[src/rtl/series_datapath.sv]
// Datapath for the iterative series evaluator: X/T/R/C/RC registers, a saturating
// fixed-point multiply/add ALU, and the registered termination flag lt.
module series_datapath #(
  parameter int          W    = 16,
  parameter int          FRAC = 12,
  parameter int          CW   = 4,
  parameter int unsigned EPS  = 32'h0010
) (
  input  logic          clk,
  input  logic          rst,
  input  logic [W-1:0]  x_in,
  input  logic          initt,
  input  logic          initr,
  input  logic          initc,
  input  logic          ld_x,
  input  logic          ld_t,
  input  logic          ld_r,
  input  logic          ld_c,
  input  logic          cnt,
  input  logic          s2,
  input  logic          s1,
  input  logic          s0,
  input  logic          mode,
  output logic          lt,
  output logic [W-1:0]  result,
  output logic [CW-1:0] c_out
);

  localparam logic [W-1:0] MAXV  = {1'b0, {(W-1){1'b1}}};
  localparam logic [W-1:0] MINV  = {1'b1, {(W-1){1'b0}}};
  localparam logic [W-1:0] EPS_W = W'(EPS);
  localparam logic [W-1:0] ONE   = W'(1) << FRAC;
  localparam logic signed [2*W-1:0] MAXP = {{(W+1){1'b0}}, {(W-1){1'b1}}};
  localparam logic signed [2*W-1:0] MINP = {{(W+1){1'b1}}, {(W-1){1'b0}}};

  logic signed [W-1:0] r_x, r_t, r_r, r_rc;
  logic [CW-1:0]       r_c;
  logic                r_lt;

  // round(2^FRAC / k), saturated; index 0 maps to max positive
  function automatic logic [W-1:0] rom_val(input int k);
    longint q;
    if (k == 0) return MAXV;
    q = ((longint'(1) << FRAC) + longint'(k / 2)) / longint'(k);
    if (q > longint'(MAXV)) return MAXV;
    return W'(q);
  endfunction

  logic [W-1:0] w_rom [2**CW];
  for (genvar k = 0; k < 2**CW; k++) begin : g_rom
    assign w_rom[k] = rom_val(k);
  end

  // multiplier path
  logic signed [W-1:0]   w_ma, w_mb;
  logic signed [2*W-1:0] w_prod, w_sh;
  logic [W-1:0]          w_mul;

  always_comb begin
    w_ma = r_t;
    w_mb = r_x;
    case ({s1, s0})
      2'b00: begin w_ma = r_t; w_mb = r_x;  end
      2'b01: begin w_ma = r_t; w_mb = r_rc; end
      2'b10: begin w_ma = r_x; w_mb = r_x;  end
      default: begin w_ma = r_r; w_mb = r_x; end
    endcase
  end

  assign w_prod = w_ma * w_mb;
  assign w_sh   = w_prod >>> FRAC;   // arithmetic shift floors toward -inf
  assign w_mul  = (w_sh > MAXP) ? MAXV : (w_sh < MINP) ? MINV : w_sh[W-1:0];

  // adder path
  logic signed [W-1:0] w_ap, w_aq;
  logic signed [W:0]   w_sum;
  logic [W-1:0]        w_add, w_alu;

  always_comb begin
    w_ap = r_r;
    w_aq = r_t;
    case ({s1, s0})
      2'b00:   begin w_ap = r_r; w_aq = r_t; end
      2'b01:   begin w_ap = r_t; w_aq = r_x; end
      default: begin w_ap = r_r; w_aq = r_x; end
    endcase
  end

  assign w_sum = mode ? ({w_ap[W-1], w_ap} - {w_aq[W-1], w_aq})
                      : ({w_ap[W-1], w_ap} + {w_aq[W-1], w_aq});
  assign w_add = (w_sum[W] == w_sum[W-1]) ? w_sum[W-1:0] : (w_sum[W] ? MINV : MAXV);
  assign w_alu = !s2 ? w_mul : ({s1, s0} == 2'b11) ? r_t : w_add;

  // |T| with the most-negative value pinned to max so it is never "small"
  logic [W-1:0] w_abs;
  logic         w_lt_nxt;
  always_comb begin
    if (r_t == MINV)   w_abs = MAXV;
    else if (r_t[W-1]) w_abs = -r_t;
    else               w_abs = r_t;
  end
  assign w_lt_nxt = (w_abs < EPS_W) || (r_c == {CW{1'b1}});

  always_ff @(posedge clk or negedge rst) begin
    if (!rst) begin
      r_x  <= '0;
      r_t  <= '0;
      r_r  <= '0;
      r_c  <= '0;
      r_rc <= '0;
      r_lt <= 1'b0;
    end else begin
      if (ld_x)       r_x <= x_in;
      if (initt)      r_t <= ONE;
      else if (ld_t)  r_t <= w_alu;
      if (initr)      r_r <= '0;
      else if (ld_r)  r_r <= w_alu;
      if (initc)      r_c <= CW'(1);
      else if (cnt)   r_c <= r_c + CW'(1);
      if (ld_c)       r_rc <= w_rom[r_c];
      r_lt <= w_lt_nxt;
    end
  end

  assign lt     = r_lt;
  assign result = r_r;
  assign c_out  = r_c;

endmodule

[config.mk]
export PLATFORM = asap7
export DESIGN_NAME = series_datapath
export DESIGN_NICKNAME = d
export VERILOG_FILES = /design/src/rtl/series_datapath.sv
export SDC_FILE = /design/constraint.sdc
export NUM_CORES = 1
export LEC_CHECK = 0
export BUFFER_PORTS_ARGS = -buffer_cell BUFx2_ASAP7_75t_R
export CAP_MARGIN = 25
export CORE_AREA = 1.5 1.5 20.4 20.6
export CORNER = BC
export CTS_CLUSTER_DIAMETER = 20
export CTS_CLUSTER_SIZE = 40
export DETAILED_ROUTE_END_ITERATION = 7
export DIE_AREA = 0 0 21.9 22.1
export PLACE_DENSITY = 0.84
export SYNTH_ARGS = -nofsm -noshare
export SYNTH_HDL_FRONTEND = slang
export SYNTH_SLANG_ARGS = --single-unit
[constraint.sdc]
# times in ps, capacitances in fF
create_clock -name clk -period 1400 [get_ports clk]
set_clock_uncertainty 10 [all_clocks]
set_input_delay 210 -clock clk [delete_from_list [all_inputs] [get_ports clk]]
set_output_delay 210 -clock clk [all_outputs]
set_load 1 [all_outputs]
==> summary.md, run 1 <==
| Metric | Value |
|---|---|
| Vias in the first global route | between 15000 and 20000 |
| Clock sink total | 67 |
| Final Wtd Congestion | 0.614 |
| Vias | 16900 |
| Setup violators final | 0 |
| Final Cycle Share | 88.3% |
| Sequential area share after synthesis | 11.1% |
| Setup CP Type | input pin to flip-flop |
| Max Slew Vio Count | 0 |
| Area grow syn2layout | 2.21% |
| Yosys cell types | approximately 50 |
| Vias per cell | 7.60 |
| Synth area leaders | FAx1 (21%), DFFASRHQNx1 (11%), AND2x2 (10%) |
| Initial Utilization | 64.5% |
| Mean Syn Cell Area | 0.112 um2 |
| Synth Cell Area | 230 um2 |
| Largest stage delay on the critical path | between 60 and 70 ps |
| CTS tree | built |
| CTS clk-pin slew, worst paths | 19 ps |
| Slew HR | 35.1% |
| Hold crit path type | flip-flop to flip-flop |
| Slowest-stage cell, CP | AND3x1 |
| Post-CTS setup buffers | 0 |
| Status | finished, final reports clean |
| Die height | between 20 and 25 um |
| Overall routed net length | 5.01 mm |
| Reg2Reg Setup Slack | 418 ps |
| Post_cts resized | 0 |
| Synth Register Bits | 67 |
| Row cnt | 70 |
| DR WL/cell | about 2.3 um |
| Clk buf depth | 2 |
| I/O pins | 51 |
| Hold-fix buffers, CTS | 0 |
| DRC Markers | 0 |
| Top cell type by total area after synthesis | FAx1 |
| Ys flop type | DFFASRHQNx1 |
| Fin area | approximately 230 um2 |
| Port buffer count | 50 |
| R2R Path End | result[2] |
| Most used cell, CP | MAJx2 |
| Fin Setup TNS | 0 ps |
| Commonest cells after routing, fill and taps aside | INVx1 (446), AND2x2 (267), FAx1 (238) |
| Die area | between 400 and 500 um2 |
| Asr flop ratio synth | 100% |
| Final hold violation count | 0 |
| YS warnings | 1 |
| RSZ-0062 raised after global routing | false |
| Worst-path fanout max | 50 |
| CTS Buf Count | 9 |
| First-pass GRT wire length | approximately 8.0 mm |
| Worst EP required | 1426 ps |
| Placed wire-length estimate | 3.99 mm |
| Worst Setup End Kind | flip-flop |
| F_max | 809 MHz |
| GR Overflow Total | 0 |
| Detailed Route Iter0 Violations | 390 |
| Clk root buf | BUFx4 |
| Largest net degree at the start of global routing | around 70 |
| Skew-Pair Late Insertion Delay | ~50 ps |
| # H-tree levels | 3 |
| CP startpoint | s1 |
| Critical path startpoint category | input pin |
| Worst r2r src | result[15] |
| Chip width | approximately 22 um |
| Worst Max-Slew Pin Slew | 208 ps |
| Post-Place Cell Area | ~230 um2 |
| Worst setup endpoint | result[2] |
| Most common cell after layout, fill and taps aside | INVx1 |
| Diodes inserted | 0 |
| Critical Path AT | 1262 ps |
| Final #Nets | roughly 2300 |
| Max-Cap Viols | 0 |
| Post-route ant nets | 0 |
| Cells after Synth | slightly above 2000 |
| Synth top area share | 21.2% |
| First-pass DRT Iterations | 4 |
| Share of layout cells above drive strength 1 | 35.3% |
| Worst r2r path cells | 29 |
| Fin crit period | 1237 ps |
| Core footprint | approximately 360 um2 |
| GRT Total Usage | about an eighth |
[flip-flops by register name (all words and copies together) (netlist names)]
name    count
result     16
r_rc       14
lt          1
c_out       4
r_t        16
r_x        16
[kinds of logic (layout without fill, tap and decap cells)]
logic type      Yosys count  after routing  share of synthesized area (%)
compound gates          342            342                           17.0
xor+xnor                155            155                           10.8
fa+ha+maj               298            298                           24.6
buf+inv                 559            523                           12.3
flops                    67             67                           11.1
other cells               1             67                         0.0190
simple gates            626            626                           24.2
[worst min-delay path by stage]
stage / from / to / cells after the start
2_1_floorplan: r_rc[8] / r_rc[8] / 1
3_3_place_gp: r_rc[8] / r_rc[8] / 1
3_5_place_dp: r_rc[7] / r_rc[7] / 1
4_1_cts: r_rc[7] / r_rc[7] / 1
5_1_grt: r_rc[8] / r_rc[8] / 1
6_report: r_rc[7] / r_rc[7] / 1
[routing by layer]
layer / track usage, % / vias up / wire length [um]
M7: 0 / - / 0
M3: 28.3 / 1408 / 2660
M6: 0 / 0 / 0
M2: 27.6 / 9520 / 1530
M1: - / 5810 / -
M4: 3.22 / 116 / 709
M5: 1.82 / 0 / 107
[layout make-up]
class                      count  area (um2)
tap                          140        4.08
tie                           67        2.93
inverter                     450        19.8
multi-input combinational   1421         176
fill                        1830         121
clock buffer                   9       0.919
clock inverter                 7        1.12
sequential                    67        25.4
timing repair buffer          57        4.61
[Yosys cell counts, types with 16 or more instances]
library cell,count
AND2x2,267
AND3x1,64
AND4x1,16
AO21x1,114
AO32x1,18
AO32x2,16
AOI21x1,29
BUFx2,96
DFFASRHQNx1,67
FAx1,238
INVx1,446
MAJx2,60
NAND2x1,98
NOR2x1,99
OA211x2,41
OA21x2,61
OAI21x1,23
OR2x2,31
OR3x1,36
XNOR2x2,95
XOR2x2,57
[metrics by stage]
step,util (%),setup WS [ps],std cells,hold WS [ps]
after floorplan,-,350,2114,26.2
after global routing,65.9,149,2218,30.0
after global placement,65.2,168,2199,29.0
after detailed placement,65.2,152,2201,28.7
after CTS,65.8,198,2217,28.7
final,65.9,163,2218,28.7
[worst max-delay path, delay by kind of cell]
family / cells / cell delay (ps)
xor gates and xnor gates: 3 / 99
and+or+nand+nor: 5 / 197
buffers and inverters: 8 / 196
AOI/OAI and AO/OA: 6 / 181
adders and majority gates: 11 / 332
Power of run 1 is not shown: default switching activity piles up to over one toggle a cycle in this logic, so the estimate is an artifact.
==> inputs of run 2 (changes only) <==
--- a/config.mk
+++ b/config.mk
@@ -9,6 +9,7 @@
 export CAP_MARGIN = 25
 export CORE_AREA = 1.5 1.5 20.4 20.6
 export CORNER = BC
+export CTS_BUF_LIST = BUFx16f_ASAP7_75t_R
 export CTS_CLUSTER_DIAMETER = 20
 export CTS_CLUSTER_SIZE = 40
 export DETAILED_ROUTE_END_ITERATION = 7
==> summary.md, run 2 (synthesized netlist as in run 1, its figures left out) <==
| Metric | Value |
|---|---|
| Die area | 484 um2 (unchanged) |
| Storage element area | 25.4 um2 (unchanged) |
| Grt M3 use | 28.5% (+0.21 points) |
| GRT Total Usage | 12.7% (+0.048 points) |
| Setup violators final | 0 (unchanged) |
| Worst setup endpoint | result[3] |
| Slowest-stage cell, CP | AND3x1 |
| Fin crit period | 1250 ps (+13.4 ps) |
| Most used cell, CP | MAJx2 |
| Overall routed net length | 5.01 mm (+0.12%) |
| Vias in the first global route | 16000 (+0.26%) |
| Hold crit path type | flip-flop to flip-flop |
| RSZ-0062 raised after global routing | false |
| CTS tree | built |
| Hold-fix buffers, CTS | 0 (unchanged) |
| DP Cell Count | 2201 (unchanged) |
| Post_cts resized | 0 (unchanged) |
| Largest stage delay on the critical path | 62 ps (about the same) |
| Post-CTS setup buffers | 0 (unchanged) |
| DRC Markers | 0 (unchanged) |
| Fin Setup TNS | 0 ps (unchanged) |
| Most common cell after layout, fill and taps aside | INVx1 |
| I/O pins | 51 (unchanged) |
| Commonest cells after routing, fill and taps aside | INVx1 (446), AND2x2 (267), FAx1 (238) |
| Share of layout cells above drive strength 1 | 35.3% (unchanged) |
| Clk root buf | BUFx16f |
| Vias per cell | 7.62 (+0.26%) |
| Slew HR | 36.1% (+0.94 points) |
| Clock sink total | 67 (unchanged) |
| # H-tree levels | 3 (unchanged) |
| DR WL/cell | 2.26 um (+0.12%) |
| Critical path startpoint category | input pin |
| CP startpoint | s1 |
| Initial Utilization | 64.5% (unchanged) |
| Max-Cap Viols | 0 (unchanged) |
| Worst EP required | 1412 ps (-14 ps) |
| Critical Path AT | 1262 ps (about the same) |
| Worst r2r path cells | 29 (unchanged) |
| Largest net degree at the start of global routing | 68 (unchanged) |
| Setup CP Type | input pin to flip-flop |
| GR Overflow Total | 0 (unchanged) |
| Final Wtd Congestion | 0.614 (unchanged) |
| Vias | 16900 (+0.26%) |
| Worst-path fanout max | 50 (unchanged) |
| CTS Buf Count | 9 (unchanged) |
| Area grow syn2layout | 3.07% |
| Final hold violation count | 0 (unchanged) |
| Row cnt | 70 (unchanged) |
| Worst r2r src | result[15] |
| Reg2Reg Setup Slack | 423 ps (+5 ps) |
| First-pass DRT Iterations | 4 (unchanged) |
| Fillers | 1802 (-1.5%) |
| Diodes inserted | 0 (unchanged) |
| Detailed Route Iter0 Violations | 398 (+2.1%) |
| Status | finished, final reports clean |
| Port buffer count | 50 (unchanged) |
| M2 Use GR | 27.8% (+0.26 points) |
| Post-route insts no fill | 2218 (unchanged) |
| Max Slew Vio Count | 0 (unchanged) |
| Skew-Pair Late Insertion Delay | 40 ps (-11 ps) |
| Die height | 22.1 um (unchanged) |
| Chip width | 21.9 um (unchanged) |
| Multi-input gate area | 176 um2 (unchanged) |
| First-pass GRT wire length | 8.05 mm (+0.36%) |
| R2R Path End | result[3] |
| Clk buf depth | 2 (unchanged) |
| Final #Nets | 2341 (unchanged) |
| Worst Setup End Kind | flip-flop |
| Busiest layer in global routing | M3 |
| Core footprint | 356 um2 (unchanged) |
| Post-route ant nets | 0 (unchanged) |
| Placed wire-length estimate | 3.99 mm (unchanged) |
| F_max | 800 MHz (-1.1%) |
| Worst Max-Slew Pin Slew | 205 ps (-3.02 ps) |
| Final Cycle Share | 89.3% (+0.96 points) |
| M4 usage | 3.01% (-0.21 points) |
| CTS clk-pin slew, worst paths | 9 ps (-10 ps) |
-- run 2: cell types whose count changed in the layout (fill, tap and decap cells not counted) --
cell	delta
BUFx4	-9
BUFx16f	+9
-- run 2: how the worst min path moves through the flow --
stage                 start  cells past startpoint       to  slack [ps]
floorplan           r_rc[8]                      1  r_rc[8]          26
global placement    r_rc[8]                      1  r_rc[8]          29
detailed placement  r_rc[7]                      1  r_rc[7]          29
CTS                 r_rc[7]                      1  r_rc[7]          29
global route        r_rc[8]                      1  r_rc[8]          30
finish              r_rc[7]                      1  r_rc[7]          29
-- run 2: area by class of cell --
type / instances / area share [%]
Inverter: 450 / 8.35
Tie cell: 67 / 1.24
Clock buffer: 9 / 1.22
Sequential cell: 67 / 10.7
Timing Repair Buffer: 57 / 1.95
Tap cell: 140 / 1.72
Multi-Input combinational cell: 1421 / 74.3
Clock inverter: 7 / 0.474
-- run 2: layer usage --
layer	routed length, um	share of wire [%]	vias to the layer above
M5	95	1.9	2
M4	704	14	101
M6	1	0.020	0
M3	2680	54	1441
M2	1530	30	9544
M1	-	-	5809
M7	0	0	-
-- run 2: per-stage QoR --
step	setup slack (ps)	hold slack, ps	util (%)	instance area [um2]
final	150	29.2	66.5	237
after CTS	186	29.3	66.4	236
after floorplan	350	26.2	-	233
after detailed placement	152	28.7	65.2	232
after global placement	168	29.0	65.2	232
after global routing	134	30.2	66.5	237
-- run 2: worst max-delay path: cells and delay by family --
kind                       cells  cell delay [ps]
adders and majority gates     11              331
xor gates and xnor gates       3               99
buffers and inverters          8              196
AOI/OAI and AO/OA              6              180
and+or+nand+nor                5              196
Power of run 2 is left out for the same reason.
==> inputs of run 3 (changes only) <==
--- a/config.mk
+++ b/config.mk
@@ -5,7 +5,6 @@
 export SDC_FILE = /design/constraint.sdc
 export NUM_CORES = 1
 export LEC_CHECK = 0
-export BUFFER_PORTS_ARGS = -buffer_cell BUFx2_ASAP7_75t_R
 export CAP_MARGIN = 25
 export CORE_AREA = 1.5 1.5 20.4 20.6
 export CORNER = BC
@@ -14,7 +13,8 @@
 export CTS_CLUSTER_SIZE = 40
 export DETAILED_ROUTE_END_ITERATION = 7
 export DIE_AREA = 0 0 21.9 22.1
-export PLACE_DENSITY = 0.84
+export DONT_BUFFER_PORTS = 1
+export PLACE_DENSITY = 0.83
 export SYNTH_ARGS = -nofsm -noshare
 export SYNTH_HDL_FRONTEND = slang
 export SYNTH_SLANG_ARGS = --single-unit
==> summary.md, run 3 (synthesized netlist as in run 1, its figures left out) <==
| Metric | Value |
|---|---|
| Status | finished, final reports clean |
| Pre-CTS setup slack | 236 ps (+84.0 ps) |
| Max-Cap Viols | 0 (unchanged) |
| RSZ-0062 raised after global routing | false |
| Worst Max-Slew Pin Slew | 199 ps (-5.93 ps) |
| Fin Setup TNS | 0 ps (unchanged) |
| Vias per cell | 7.58 (-0.46%) |
| First-pass GRT wire length | 7.87 mm (-2.2%) |
| Post_cts resized | 0 (unchanged) |
| Core footprint | 356 um2 (unchanged) |
| Post-route insts no fill | 2165 (-2.4%) |
| Worst Path Buf+Inv | 6 (-2) |
| Detailed Route Iter0 Violations | 407 (+2.3%) |
| CP top delay family | adder cells |
| Critical Path AT | 1165 ps (-97 ps) |
| DRC Markers | 0 (unchanged) |
| Final hold violation count | 0 (unchanged) |
| Hold crit path type | flip-flop to flip-flop |
| Slowest-stage cell, CP | FAx1 |
| Fillers | 1741 (-3.4%) |
| Area grow syn2layout | 1.10% |
| Setup violators final | 0 (unchanged) |
| First-pass DRT Iterations | 4 (unchanged) |
| CTS tree | built |
| Post-CTS setup buffers | 0 (unchanged) |
| Share of layout cells above drive strength 1 | 33.6% (-1.7 points) |
| I/O pins | 51 (unchanged) |
| Skew-Pair Late Insertion Delay | 40 ps (about the same) |
| GR Overflow Total | 0 (unchanged) |
| Final #Nets | 2288 (-2.3%) |
| Port buffer count | 0 (-100%) |
| Final Cycle Share | 82.3% (-6.9 points) |
| Max Slew Vio Count | 0 (unchanged) |
| Vias in the first global route | 15700 (-1.8%) |
| Critical path startpoint category | input pin |
| Placed wire-length estimate | 3.94 mm (-1.3%) |
| Clock sink total | 67 (unchanged) |
| Chip width | 21.9 um (unchanged) |
| Overall routed net length | 4.89 mm (-2.5%) |
| F_max | 867 MHz (+8.4%) |
| Vias | 16400 (-2.8%) |
| # H-tree levels | 3 (unchanged) |
| Diodes inserted | 0 (unchanged) |
| Clk root buf | BUFx16f |
| GRT Total Usage | 12.4% (-0.26 points) |
| Worst-path fanout max | 50 (unchanged) |
| M4 WL | 662 um (-6.0%) |
| Clk buf depth | 2 (unchanged) |
| Die height | 22.1 um (unchanged) |
| Slew HR | 37.9% (+1.9 points) |
| Hold-fix buffers, CTS | 0 (unchanged) |
| Largest net degree at the start of global routing | 68 (unchanged) |
| Final setup margin | 247 ps (+97.3 ps) |
| Row cnt | 70 (unchanged) |
| DR WL/cell | 2.26 um (-0.13%) |
| Die area | 484 um2 (unchanged) |
| Most used cell, CP | MAJx2 |
| CTS Buf Count | 9 (unchanged) |
| Final core utilization | 65.2% (-1.3 points) |
| Setup CP Type | input pin to flip-flop |
| Initial Utilization | 64.5% (unchanged) |
| M2 Wirelength | 1.46 mm (-4.2%) |
| Worst Setup End Kind | flip-flop |
| Commonest cells after routing, fill and taps aside | INVx1 (446), AND2x2 (267), FAx1 (238) |
| M3 routed wirelength | 2.62 mm (-2.3%) |
| Fin crit period | 1153 ps (-97.3 ps) |
| Most common cell after layout, fill and taps aside | INVx1 |
| Final Wtd Congestion | 0.602 (-1.9%) |
| DP Cell Count | 2149 (-2.4%) |
| Worst EP required | 1412 ps (about the same) |
| Post-route ant nets | 0 (unchanged) |
| Largest stage delay on the critical path | 63 ps (about the same) |
| CTS clk-pin slew, worst paths | 8 ps (about the same) |
## run 3: cell count changes in the layout (fill, tap and decap cells not counted), moves of 2 or more
cell / previous run / this run
BUFx10: 0 / 2
BUFx6f: 2 / 0
BUFx2: 50 / 0
BUFx3: 4 / 2
## run 3: worst paths after layout
kind | startpoint | to | slack [ps] | cells after the start
max in group asynchronous | rst | r_t[3] | 1214 | 0
worst min register to register | r_rc[9] | r_rc[9] | 32 | 1
min in group asynchronous | rst | r_x[8] | 142 | 0
worst max register to register | result[15] | result[11] | 437 | 29
worst min-delay path | r_rc[9] | r_rc[9] | 32 | 1
worst max-delay path | s1 | result[11] | 247 | 31
## run 3: area by class of cell
type	instances	area, um2	share of cell area (%)
flip-flops and latches	67	25.4	10.9
clock buffers	9	2.89	1.24
multi-input cells	1421	176	75.8
repair buffers	4	0.583	0.251
tie cells	67	2.93	1.26
inverters	450	19.8	8.51
well taps	140	4.08	1.76
clock inverters	7	0.627	0.270
## run 3: through the flow
stage               area (um2)  hold WS, ps
floorplan                  233         26.2
global placement           228         30.9
detailed placement         229         32.2
CTS                        232         32.4
global route               232         33.1
finish                     232         32.0
## run 3: per-layer routing
layer / up-vias / global-route usage [%] / part of all wire, %
M1: 5707 / - / -
M2: 9280 / 26.6 / 30
M3: 1308 / 27.8 / 54
M4: 114 / 3.36 / 14
M5: 9 / 2.25 / 2.5
M6: 0 / 0 / 0.25
M7: - / 0 / 0
## run 3: worst register-to-register path, delay by kind of cell (launching register included)
family                   cells  stage delay (ps)
adder cells (fa/ha/maj)     10              356
flip-flops                   1               52
buffers and inverters        5               88
AND/OR/NAND/NOR              5              171
AO/OA/AOI/OAI                9              269
Power of run 3 is left out for the same reason.
